**config.mk**
```make
export PLATFORM = asap7
export DESIGN_NAME = stream_alu
export DESIGN_NICKNAME = d
export VERILOG_FILES = /design/src/rtl/stream_alu.sv
export SDC_FILE = /design/constraint.sdc
export NUM_CORES = 1
export LEC_CHECK = 0
export BUFFER_PORTS_ARGS = -buffer_cell BUFx4_ASAP7_75t_R
export CORE_ASPECT_RATIO = 0.7
export CORE_UTILIZATION = 35
export CORNER = BC
export CTS_BUF_LIST = BUFx16f_ASAP7_75t_R
export CTS_CLUSTER_DIAMETER = 20
export DETAILED_ROUTE_END_ITERATION = 10
export SYNTH_ARGS = -nofsm -noshare
export SYNTH_HDL_FRONTEND = slang
export SYNTH_SLANG_ARGS = --single-unit
export TNS_END_PERCENT = 30
```
**constraint.sdc**
```tcl
# times in ps, capacitances in fF
create_clock -name clk -period 350 [get_ports clk]
set_input_delay 17.5 -clock clk [delete_from_list [all_inputs] [get_ports clk]]
set_output_delay 17.5 -clock clk [all_outputs]
set_load 5 [all_outputs]
```
**src/rtl/stream_alu.sv**
```systemverilog
// stream_alu: valid/ready streaming ALU returning a tagged result with Z/N/C/V flags.
// Single-cycle ops land in a one-entry output slot; MUL is an iterative shift-add.
// Build option STREAM_ALU_MUL_EN: when defined, the shift-add multiplier, MUL state
// and busy are present; when undefined, opcode 9 is reported as illegal and busy is 0.
module stream_alu #(
  parameter int WIDTH = 8,
  parameter int TAG_W = 4,
  parameter int SHW   = $clog2(WIDTH)
) (
  input  logic             clk,
  input  logic             rst_n,
  input  logic             in_valid,
  output logic             in_ready,
  input  logic [WIDTH-1:0] a,
  input  logic [WIDTH-1:0] b,
  input  logic [3:0]       opcode,
  input  logic [TAG_W-1:0] tag,
  output logic             out_valid,
  input  logic             out_ready,
  output logic [WIDTH-1:0] result,
  output logic [3:0]       flags,
  output logic [TAG_W-1:0] out_tag,
  output logic             out_err,
  output logic             busy
);
  // state  | meaning
  // S_IDLE | accepting ops, single-cycle results go straight to the output slot
  // S_MUL  | shift-add iterations running, input side stalled
`ifdef STREAM_ALU_MUL_EN
  localparam bit MUL_EN = 1'b1;
`else
  localparam bit MUL_EN = 1'b0;
`endif

  localparam logic [3:0] OP_ADD = 4'h0, OP_SUB = 4'h1, OP_AND = 4'h2, OP_OR  = 4'h3,
                         OP_XOR = 4'h4, OP_NOT = 4'h5, OP_SHL = 4'h6, OP_SHR = 4'h7,
                         OP_CMP = 4'h8, OP_MUL = 4'h9, OP_SAR = 4'hA;

  typedef enum logic {S_IDLE = 1'b0, S_MUL = 1'b1} state_t;
  state_t state, state_nx;

  logic              accept, is_mul_op, load_single, mul_last, mul_done;
  logic [WIDTH-1:0]  mul_res;
  logic [3:0]        mul_flags;
  logic [TAG_W-1:0]  mul_tag;

  logic [WIDTH-1:0]  alu_res, zn_src;
  logic [3:0]        alu_flags;
  logic              alu_err, c, v;
  logic [SHW-1:0]    sh;
  logic [WIDTH:0]    sum, dif, shl, shr;
  logic signed [WIDTH:0] sar;

  // Extra bit on each shift captures the last bit shifted out; amount 0 shifts out 0.
  assign sh  = b[SHW-1:0];
  assign sum = {1'b0, a} + {1'b0, b};
  assign dif = {1'b0, a} - {1'b0, b};
  assign shl = {1'b0, a} << sh;
  assign shr = {a, 1'b0} >> sh;
  assign sar = $signed({a, 1'b0}) >>> sh;

  // Single-cycle ALU: result, carry/overflow and illegal-opcode decode.
  always_comb begin
    alu_res = '0;
    c       = 1'b0;
    v       = 1'b0;
    alu_err = 1'b0;
    case (opcode)
      OP_ADD: begin
        alu_res = sum[WIDTH-1:0];
        c       = sum[WIDTH];
        v       = (a[WIDTH-1] == b[WIDTH-1]) && (sum[WIDTH-1] != a[WIDTH-1]);
      end
      OP_SUB, OP_CMP: begin
        alu_res = (opcode == OP_CMP) ? a : dif[WIDTH-1:0];
        c       = dif[WIDTH];
        v       = (a[WIDTH-1] != b[WIDTH-1]) && (dif[WIDTH-1] != a[WIDTH-1]);
      end
      OP_AND: alu_res = a & b;
      OP_OR:  alu_res = a | b;
      OP_XOR: alu_res = a ^ b;
      OP_NOT: alu_res = ~a;
      OP_SHL: begin
        alu_res = shl[WIDTH-1:0];
        c       = shl[WIDTH];
      end
      OP_SHR: begin
        alu_res = shr[WIDTH:1];
        c       = shr[0];
      end
      OP_SAR: begin
        alu_res = sar[WIDTH:1];
        c       = sar[0];
      end
      default: alu_err = 1'b1;
    endcase
    // CMP reports Z/N of the difference while passing a through.
    zn_src    = (opcode == OP_CMP) ? dif[WIDTH-1:0] : alu_res;
    alu_flags = alu_err ? 4'b0000 : {zn_src == '0, zn_src[WIDTH-1], c, v};
  end

`ifdef STREAM_ALU_MUL_EN
  logic                 mul_start;
  logic [2*WIDTH-1:0]   mul_acc, mul_mcand, acc_nx;
  logic [WIDTH-1:0]     mul_mplier;
  logic [SHW-1:0]       mul_cnt;

  assign mul_start = accept && is_mul_op;
  assign acc_nx    = mul_acc + (mul_mplier[0] ? mul_mcand : '0);
  assign mul_last  = (mul_cnt == '0);
  assign mul_res   = acc_nx[WIDTH-1:0];
  assign mul_flags = {mul_res == '0, mul_res[WIDTH-1],
                      |acc_nx[2*WIDTH-1:WIDTH], |acc_nx[2*WIDTH-1:WIDTH]};

  // Shift-add: one multiplier bit per clock, LSB first; down-counter marks the last.
  always_ff @(posedge clk or negedge rst_n) begin
    if (!rst_n) begin
      mul_acc    <= '0;
      mul_mcand  <= '0;
      mul_mplier <= '0;
      mul_cnt    <= '0;
      mul_tag    <= '0;
    end else if (mul_start) begin
      mul_acc    <= '0;
      mul_mcand  <= {{WIDTH{1'b0}}, a};
      mul_mplier <= b;
      mul_cnt    <= SHW'(WIDTH - 1);
      mul_tag    <= tag;
    end else if (state == S_MUL) begin
      mul_acc    <= acc_nx;
      mul_mcand  <= mul_mcand << 1;
      mul_mplier <= mul_mplier >> 1;
      mul_cnt    <= mul_cnt - 1'b1;
    end
  end
`else
  assign mul_last  = 1'b1;
  assign mul_res   = '0;
  assign mul_flags = 4'b0000;
  assign mul_tag   = '0;
`endif

  // State register.
  always_ff @(posedge clk or negedge rst_n) begin
    if (!rst_n) state <= S_IDLE;
    else        state <= state_nx;
  end

  // Next state: enter MUL on accepting a multiply, leave after the last iteration.
  always_comb begin
    state_nx = state;
    case (state)
      S_IDLE:  if (accept && is_mul_op) state_nx = S_MUL;
      S_MUL:   if (mul_last) state_nx = S_IDLE;
      default: state_nx = S_IDLE;
    endcase
  end

  // Handshake and control outputs; accept needs the output slot empty or draining.
  always_comb begin
    is_mul_op   = MUL_EN && (opcode == OP_MUL);
    in_ready    = (state == S_IDLE) && (!out_valid || out_ready);
    accept      = in_valid && in_ready;
    load_single = accept && !is_mul_op;
    mul_done    = (state == S_MUL) && mul_last;
    busy        = MUL_EN && (state == S_MUL);
  end

  // Output slot: load a new result, otherwise clear valid when the consumer drains it.
  always_ff @(posedge clk or negedge rst_n) begin
    if (!rst_n) begin
      out_valid <= 1'b0;
      result    <= '0;
      flags     <= 4'b0000;
      out_tag   <= '0;
      out_err   <= 1'b0;
    end else if (load_single) begin
      out_valid <= 1'b1;
      result    <= alu_res;
      flags     <= alu_flags;
      out_tag   <= tag;
      out_err   <= alu_err;
    end else if (mul_done) begin
      out_valid <= 1'b1;
      result    <= mul_res;
      flags     <= mul_flags;
      out_tag   <= mul_tag;
      out_err   <= 1'b0;
    end else if (out_ready) begin
      out_valid <= 1'b0;
    end
  end
endmodule

```
==> results of run 1 <==
## cell families after synthesis
logic type               count (synthesis)
AO/OA/AOI/OAI                          137
XOR/XNOR                                17
adder cells (fa/ha/maj)                 15
buffers and inverters                   84
flip-flops                              18
other                                    2
AND/OR/NAND/NOR                        125
## where the power goes
part / switching, uW / internal [uW] / total (uW)
logic: 126 / 110 / 235
clock network: 31.9 / 79.0 / 111
registers: 4.23 / 79.3 / 83.6
## sequential cells by signal, indices dropped and copies added, names as in the netlist
| signal | count |
|---|---|
| out_err | 1 |
| out_valid | 1 |
| result | 8 |
| out_tag | 4 |
| flags | 4 |
## metal layers
metal  GRT usage  part of all wire  vias up
M3         0.136              0.43      332
M1             -                 -     1477
M4        0.0161              0.12       44
M7             0                 0        -
M6             0                 0        0
M5        0.0205             0.037        0
M2         0.216              0.41     2207
## critical path: stages
cell and delay [ps]:
BUFx4 19, AND2x2 21, FAx1 42, NOR2x1 10, OA211x2 22, AO221x1 22
AO21x1 16, OR4x1 28, OR3x1 22, AOI211x1 16, AND4x1 27, AO211x2 20
## cell type report
type,instances,area [um^2],share of cell area
flip-flops and latches,18,6.82,0.133
inverters,47,2.19,0.0428
repair buffers,49,4.94,0.0967
clock inverters,1,0.0583,0.00114
multi-input cells,294,33.3,0.651
clock buffers,3,0.962,0.0188
tie cells,19,0.831,0.0163
well taps,70,2.04,0.0399
## synth_stat cells (11+ instances only)
master | n | area, um^2
AND2x2 | 18 | 1.57
AND3x1 | 20 | 1.75
AO21x1 | 33 | 2.89
BUFx2 | 16 | 1.17
BUFx3 | 11 | 0.962
DFFASRHQNx1 | 18 | 6.82
INVx1 | 39 | 1.71
MAJx2 | 13 | 1.71
NAND2x1 | 28 | 2.45
OA211x2 | 25 | 2.92
OA21x2 | 21 | 2.14
OR3x1 | 14 | 1.22
XNOR2x2 | 11 | 1.76
## path summary, 6_finish.rpt
check	startpoint	endpoint	slack, ps
min reg2reg	result[3]	result[3]	40
min	rst_n	result[1]	6
max reg2reg	out_valid	flags[3]	147
max in group asynchronous	rst_n	flags[3]	332
min in group clk	in_valid	out_valid	15
max	a[0]	flags[3]	78
## timing repair
action / 4_1_cts / 5_1_grt
hold buffers: 1 / 0
setup buffers: 0 / 0
endpoints found under the hold margin: 18 / 0
## stage by stage
stage / total power (uW) / util / setup WS [ps]
global placement: 319 / 0.388 / 55.9
CTS: 430 / 0.396 / 80.7
finish: 430 / 0.396 / 78.4
detailed placement: 319 / 0.388 / 51.8
floorplan: 275 / - / 67.1
global route: 441 / 0.396 / 71.3
==> impl_metrics.tcl, run 1 <==
set metrics [dict create \
    status "finished clean" \
    rows 35 \
    postSynthCellCount 398 \
    ys_seq_area_frac 0.149 \
    grt-ovfl-total 0 \
    post-place-cells 496 \
    required_ps 364 \
    final_cells 501 \
    synth_flop_cell "DFFASRHQNx1" \
    hold_class "in -> async" \
    rsz0062_at_grt "false" \
    track_usage 0.0795 \
    root_buffer "BUFx16f" \
    syn2layout_area_growth_pct 11.4 \
    synthXorXnorAreaFrac 0.0597 \
    ctsLongestPathBuffers 2 \
    drc 0 \
    boundaryPins 48 \
    drv_cap 0 \
    leakagePower_uw 0.0313 \
    powerDensity_nw_per_um2 8410 \
    synth_seq_cells 18 \
    synth-compound-area-share 0.366 \
    cts_resized 0 \
    ys_types 51 \
    dr.pass1.iters 4 \
    hold_viol_final 0 \
    postPlaceCellArea_um2 50.0 \
    wl_m2_um 501 \
    tightest_slew_ps 93.5 \
    peakVddDrop_mv 2.89 \
    syn_area_um2 45.9 \
    wl_m4_um 152 \
    tns_ps 0 \
    die_h_um 11.6 \
    drt_iter0_markers 145 \
    end_kind "register" \
    drive_gt1_frac 0.427 \
    async_reset_ff_frac 1.00 \
    cp-start-kind "input pin" \
    synthSimpleGateAreaFrac 0.253 \
    wl_um 1230 \
    final_common_cell "BUFx4" \
    port_buffers 46 \
    m3_length_um 527 \
    final_area_um2 51.1 \
    grt_max_degree 38 \
    layout_common_cells "46 x BUFx4, 39 x INVx1, 33 x AO21x1" \
    clock_sinks 18 \
    htreeDepth 1 \
    cts_buffers 3 \
    vias_per_cell 8.10 \
    ff2ff_path_depth 5 \
    fillCellCount 642 \
    maxSlewHeadroom 0.708 \
    whs_ps 5.96 \
    postRouteAntennaNets 0 \
    diodes 0 \
    period_share 0.776 \
    final_nets 462 \
    timing_worst_setup_path_type "in -> reg" \
    fmax_mhz 3680 \
    clock_latency_ps 28 \
    dieArea_um2 182 \
    start_util 0.356 \
    vias 4060 \
    worstPathMaxFanout 8 \
    synth_comb_area_leader "compound AO/OA/AOI/OAI gates" \
    slew_viol_final 0 \
    wl_per_cell_um 2.45 \
    ys_warn_count 1 \
    die_x_um 15.7 \
    hpwl_um 959 \
    place_congestion 0.623 \
    grt_pass1_vias 3546 \
    fin_crit_ps 272 \
    worstPathArrival_ps 285 \
    fin_skew_ps 0.733 \
    cts_tree "done" \
    grt_pass1_wl_um 1880 \
    avgSynthCellArea_um2 0.115 \
    setup_viol_count_final 0 \
    path_clk_slew_ps 8 \
    core_area_um2 129 \
    synthAdderAreaFrac 0.0460 \
]
Note: power is estimated with default switching activity, not from simulation.
==> run 2, diff against run 1 <==
clock period = 237 ps   (was 350 ps; I/O delays follow)
==> run 2 against run 1 <==
Net effect:
- the flow now finishes with violations (setup timing)
- clock power increased by 49%
- largest cell class unchanged
- total power is 60% higher
- register-to-register slack got worse by 84 ps
- cell area rose by 15%
==> impl_metrics.tcl, run 2 (synthesis gave the netlist of run 1 again) <==
set metrics [dict create \
    final_nets 545 \
    syn2layout_area_growth_pct 28.2 \
    drc 0 \
    cts_setup_buffers 0 \
    tightest_slew_ps 48.2 \
    clock_sinks 18 \
    postRouteAntennaNets 0 \
    reg_top3 "result x8, flags x4, out_tag x4" \
    grt-ovfl-total 0 \
    diodes 0 \
    vias_per_cell 7.51 \
    path_clk_slew_ps 8 \
    fin_crit_ps 244 \
    hold_viol_final 0 \
    hold_class "in -> reg" \
    top_register "result" \
    drv_cap 0 \
    clock_latency_ps 28 \
    cp-start-kind "input pin" \
    vias 4387 \
    final_area_um2 58.9 \
    combPwrFrac 0.580 \
    layout_common_cells "79 x BUFx3, 44 x BUFx4, 39 x INVx1" \
    root_buffer "BUFx16f" \
    place_ws_ps -40.3 \
    peakVddDrop_mv 5.37 \
    leakagePower_uw 0.0381 \
    switching_share 0.365 \
    dieArea_um2 182 \
    status "finished with violations" \
    final_common_cell "BUFx3" \
    setup_slack_ps -6.52 \
    grt_pass1_vias 3992 \
    track_usage 0.0855 \
    grt_pass1_wl_um 2010 \
    ctsLongestPathBuffers 2 \
    drt_iter0_markers 124 \
    core_area_um2 129 \
    violations "setup timing" \
    dr.pass1.iters 4 \
    port_buffers 46 \
    maxSlewHeadroom 0.849 \
    powerDensity_nw_per_um2 11700 \
    clkPwrFrac 0.240 \
    end_kind "register" \
    hpwl_um 1070 \
    cts_buffers 3 \
    fin_util 0.456 \
    rows 35 \
    htreeDepth 1 \
    worstPathMaxFanout 3 \
    drive_gt1_frac 0.519 \
    seq_power_share 0.180 \
    place_congestion 0.617 \
    fmax_mhz 4110 \
    wl_um 1300 \
    slew_viol_final 0 \
    timing_worst_setup_path_type "in -> reg" \
    wl_per_cell_um 2.23 \
    rsz0062_at_grt "true" \
    cts_tree "done" \
    largest_reg_flops 8 \
    grt_max_degree 38 \
    fin_skew_ps 1.34 \
    postPlaceCellArea_um2 57.4 \
    die_h_um 11.6 \
    die_x_um 15.7 \
    worstPathArrival_ps 257 \
    period_share 1.03 \
    p_int_uw 437 \
    start_util 0.356 \
    p_sw_uw 250 \
    setup_viol_count_final 1 \
    required_ps 250 \
    boundaryPins 48 \
]
==> run 2: changes by cell type in the layout (fill, tap and decap cells not counted) <==
| cell | previous run | this run |
|---|---|---|
| AND2x4 | 0 | 1 |
| BUFx4 | 46 | 44 |
| BUFx6f | 0 | 5 |
| AND2x2 | 18 | 17 |
| BUFx3 | 2 | 79 |
| BUFx2 | 1 | 3 |
| BUFx12f | 0 | 1 |
==> run 2: power by group through the flow <==
stage	Combinational (uW)	Clock (uW)	Sequential [uW]
2_1_floorplan	284	0	124
3_3_place_gp	393	0	125
3_5_place_dp	395	0	125
4_1_cts	398	167	124
5_1_grt	412	168	125
6_report	398	165	124
==> run 2: final timing paths <==
kind,from,endpoint,slack (ps),cells after the start
hold reg to reg,result[3],result[3],42,1
min in group asynchronous,rst_n,out_tag[2],11,3
setup / recovery,a[0],flags[3],-7,12
hold / removal,in_valid,out_valid,7,3
setup reg to reg,out_valid,flags[2],63,6
max in group asynchronous,rst_n,result[1],192,4
==> run 2: per-layer routing <==
metal	up-vias	global-route usage	wire length [um]
M1	1643	-	-
M2	2341	0.226	520
M3	352	0.150	563
M4	51	0.0235	176
M5	0	0.0187	42
M6	0	0	0
M7	-	0	0
==> run 2: repair_timing <==
action | CTS | global route
setup endpoints to repair | 1 | 1
resized for setup | 5 | 0
endpoints found under the hold margin | 18 | 0
pin swaps | 7 | 6
hold buffers | 3 | 0
==> run 2: final cells by class <==
cell class,instances,area [um^2]
clock buffer,3,0.962
clock inverter,1,0.0583
fill,701,70.2
inverter,47,2.19
multi-input combinational,294,33.3
sequential,18,6.82
tap,70,2.04
tie,19,0.831
timing repair buffer,132,12.6
==> run 2: worst max-delay path, cell delays in order <==
cell and delay, ps:
BUFx12f 9, AND2x4 15, FAx1 40, NOR2x1 12, OA211x2 22, AO221x1 22
AO21x1 16, OR4x1 25, OR3x1 21, AOI211x1 15, AND4x1 25, AO211x2 20
==> run 2: metrics by stage <==
step	instances	hold slack [ps]	power, uW	TNS, ps
6_report	584	7.43	687	-6.52
5_1_grt	584	8.68	705	-11.0
4_1_cts	584	6.56	689	-3.51
3_5_place_dp	577	20.4	520	-140
3_3_place_gp	577	20.4	518	-126
2_1_floorplan	415	-5.05	408	-27.2
==> run 3, diff against run 2 <==
ABC_CLOCK_PERIOD_IN_PS = 237   (was not set)
CORE_MARGIN = 2   (was not set)
CORE_UTILIZATION = 40   (was 35)
==> run 3 against run 2 <==
Net effect:
- the flow still finishes with violations (setup timing)
- flip-flop and latch count is the same
- clock skew decreased by 0.44 ps
- cell count down 1.4%
==> impl_metrics.tcl, run 3 (synthesis gave the netlist of run 1 again) <==
set metrics [dict create \
    power_uw 688 \
    tightest_slew_ps 47.2 \
    wl_m2_um 553 \
    root_buffer "BUFx16f" \
    final_common_cell "BUFx3" \
    hpwl_um 1090 \
    die_x_um 16.8 \
    ff2ff_path_depth 6 \
    die_h_um 13.0 \
    powerDensity_nw_per_um2 11700 \
    peakVddDrop_mv 4.87 \
    tns_ps -10.3 \
    fmax_mhz 4040 \
    path_clk_slew_ps 8 \
    postRouteAntennaNets 0 \
    rsz0062_at_grt "true" \
    hold_depth 3 \
    core_area_um2 110 \
    place_congestion 0.601 \
    m3_length_um 559 \
    syn2layout_area_growth_pct 28.1 \
    track_usage 0.0711 \
    final_nets 543 \
    violations "setup timing" \
    cts_tree "done" \
    wl_m4_um 165 \
    port_buffers 46 \
    required_ps 251 \
    layout_common_cells "74 x BUFx3, 44 x BUFx4, 39 x INVx1" \
    maxSlewHeadroom 0.853 \
    timing_worst_setup_path_type "in -> reg" \
    hold_viol_final 0 \
    min_from "in_valid" \
    hold_class "in -> reg" \
    r2r_end "flags[2]" \
    period_share 1.04 \
    grt_max_degree 24 \
    drive_gt1_frac 0.518 \
    post-place-cells 567 \
    worstPathMaxFanout 2 \
    dieArea_um2 218 \
    cts_buffers 3 \
    wl_um 1310 \
    grt-ovfl-total 0 \
    wl_per_cell_um 2.27 \
    hold_end "out_valid" \
    clock_sinks 18 \
    worstPathArrival_ps 261 \
    grt_pass1_vias 3809 \
    drc 0 \
    fin_crit_ps 247 \
    clock_latency_ps 28 \
    dr.pass1.iters 4 \
    status "finished with violations" \
    fillCellCount 624 \
    setup_viol_count_final 1 \
    rows 32 \
    rrSetupSlack_ps 67 \
    slew_viol_final 0 \
    cp-startpoint "b[0]" \
    reg_top3 "result x8, flags x4, out_tag x4" \
    start_util 0.417 \
    fin_util 0.534 \
    diodes 0 \
    rr_startpoint "out_valid" \
    leakagePower_uw 0.0382 \
    vias_per_cell 7.44 \
    end_kind "register" \
    cp-start-kind "input pin" \
    top_register "result" \
    drv_cap 0 \
    htreeDepth 1 \
    drt_iter0_markers 106 \
    fin_skew_ps 0.897 \
    largest_reg_flops 8 \
    grt_pass1_wl_um 2020 \
    vias 4286 \
    ctsLongestPathBuffers 2 \
    boundaryPins 48 \
    setup_slack_ps -10.3 \
    final_cells 576 \
]
-- run 3: cell count changes in the layout (fill, tap and decap cells not counted), sizes merged --
cell	previous run	this run
BUF	135	133
-- run 3: repair_timing --
item	CTS	global route
pin swaps	7	0
hold buffers	3	0
resized for setup	6	0
hold endpoints to repair	18	0
setup buffers	2	0
cloned	0	0
endpoints found under the setup margin	1	1
-- run 3: per-layer routing --
metal	part of all wire	GRT usage	up-vias
M7	0	0	-
M6	0	0	0
M5	0.021	0.00969	0
M4	0.13	0.0258	35
M3	0.43	0.128	303
M2	0.42	0.181	2309
M1	-	-	1639
-- run 3: worst max-delay path by stage --
stage | end | cells past startpoint
CTS | flags[3] | 12
detailed placement | flags[3] | 12
global placement | flags[3] | 12
floorplan | flags[3] | 12
finish | flags[3] | 12
global route | flags[3] | 12
-- run 3: power breakdown --
group / leakage [uW] / internal [uW] / switching [uW] / total, uW
clock network: 0.00101 / 117 / 48.4 / 165
registers: 0.00209 / 117 / 6.44 / 124
logic: 0.0351 / 203 / 195 / 399
-- run 3: critical path, cell delays in order --
cell	delay, ps
BUFx12f	9
AND2x4	14
FAx1	40
NOR2x1	11
OA211x2	23
AO221x1	22
AO21x1	16
OR4x1	27
OR3x1	22
AOI211x1	17
AND4x1	26
AO211x2	20
-- run 3: cell type report --
type	count	area [um^2]	share of cell area
Clock buffer	3	0.962	0.0164
Clock inverter	1	0.0583	0.000992
Inverter	47	2.19	0.0372
Multi-Input combinational cell	294	33.3	0.567
Sequential cell	18	6.82	0.116
Tap cell	64	1.87	0.0317
Tie cell	19	0.831	0.0141
Timing Repair Buffer	130	12.7	0.216
-- run 3: stage by stage --
step	hold slack (ps)	instance area [um^2]	setup WS [ps]
global placement	20.9	57.1	-42.7
global route	9.18	58.8	-16.2
CTS	7.33	58.8	-9.34
floorplan	-5.05	47.0	-27.2
detailed placement	20.9	57.1	-46.9
finish	9.66	58.8	-10.3
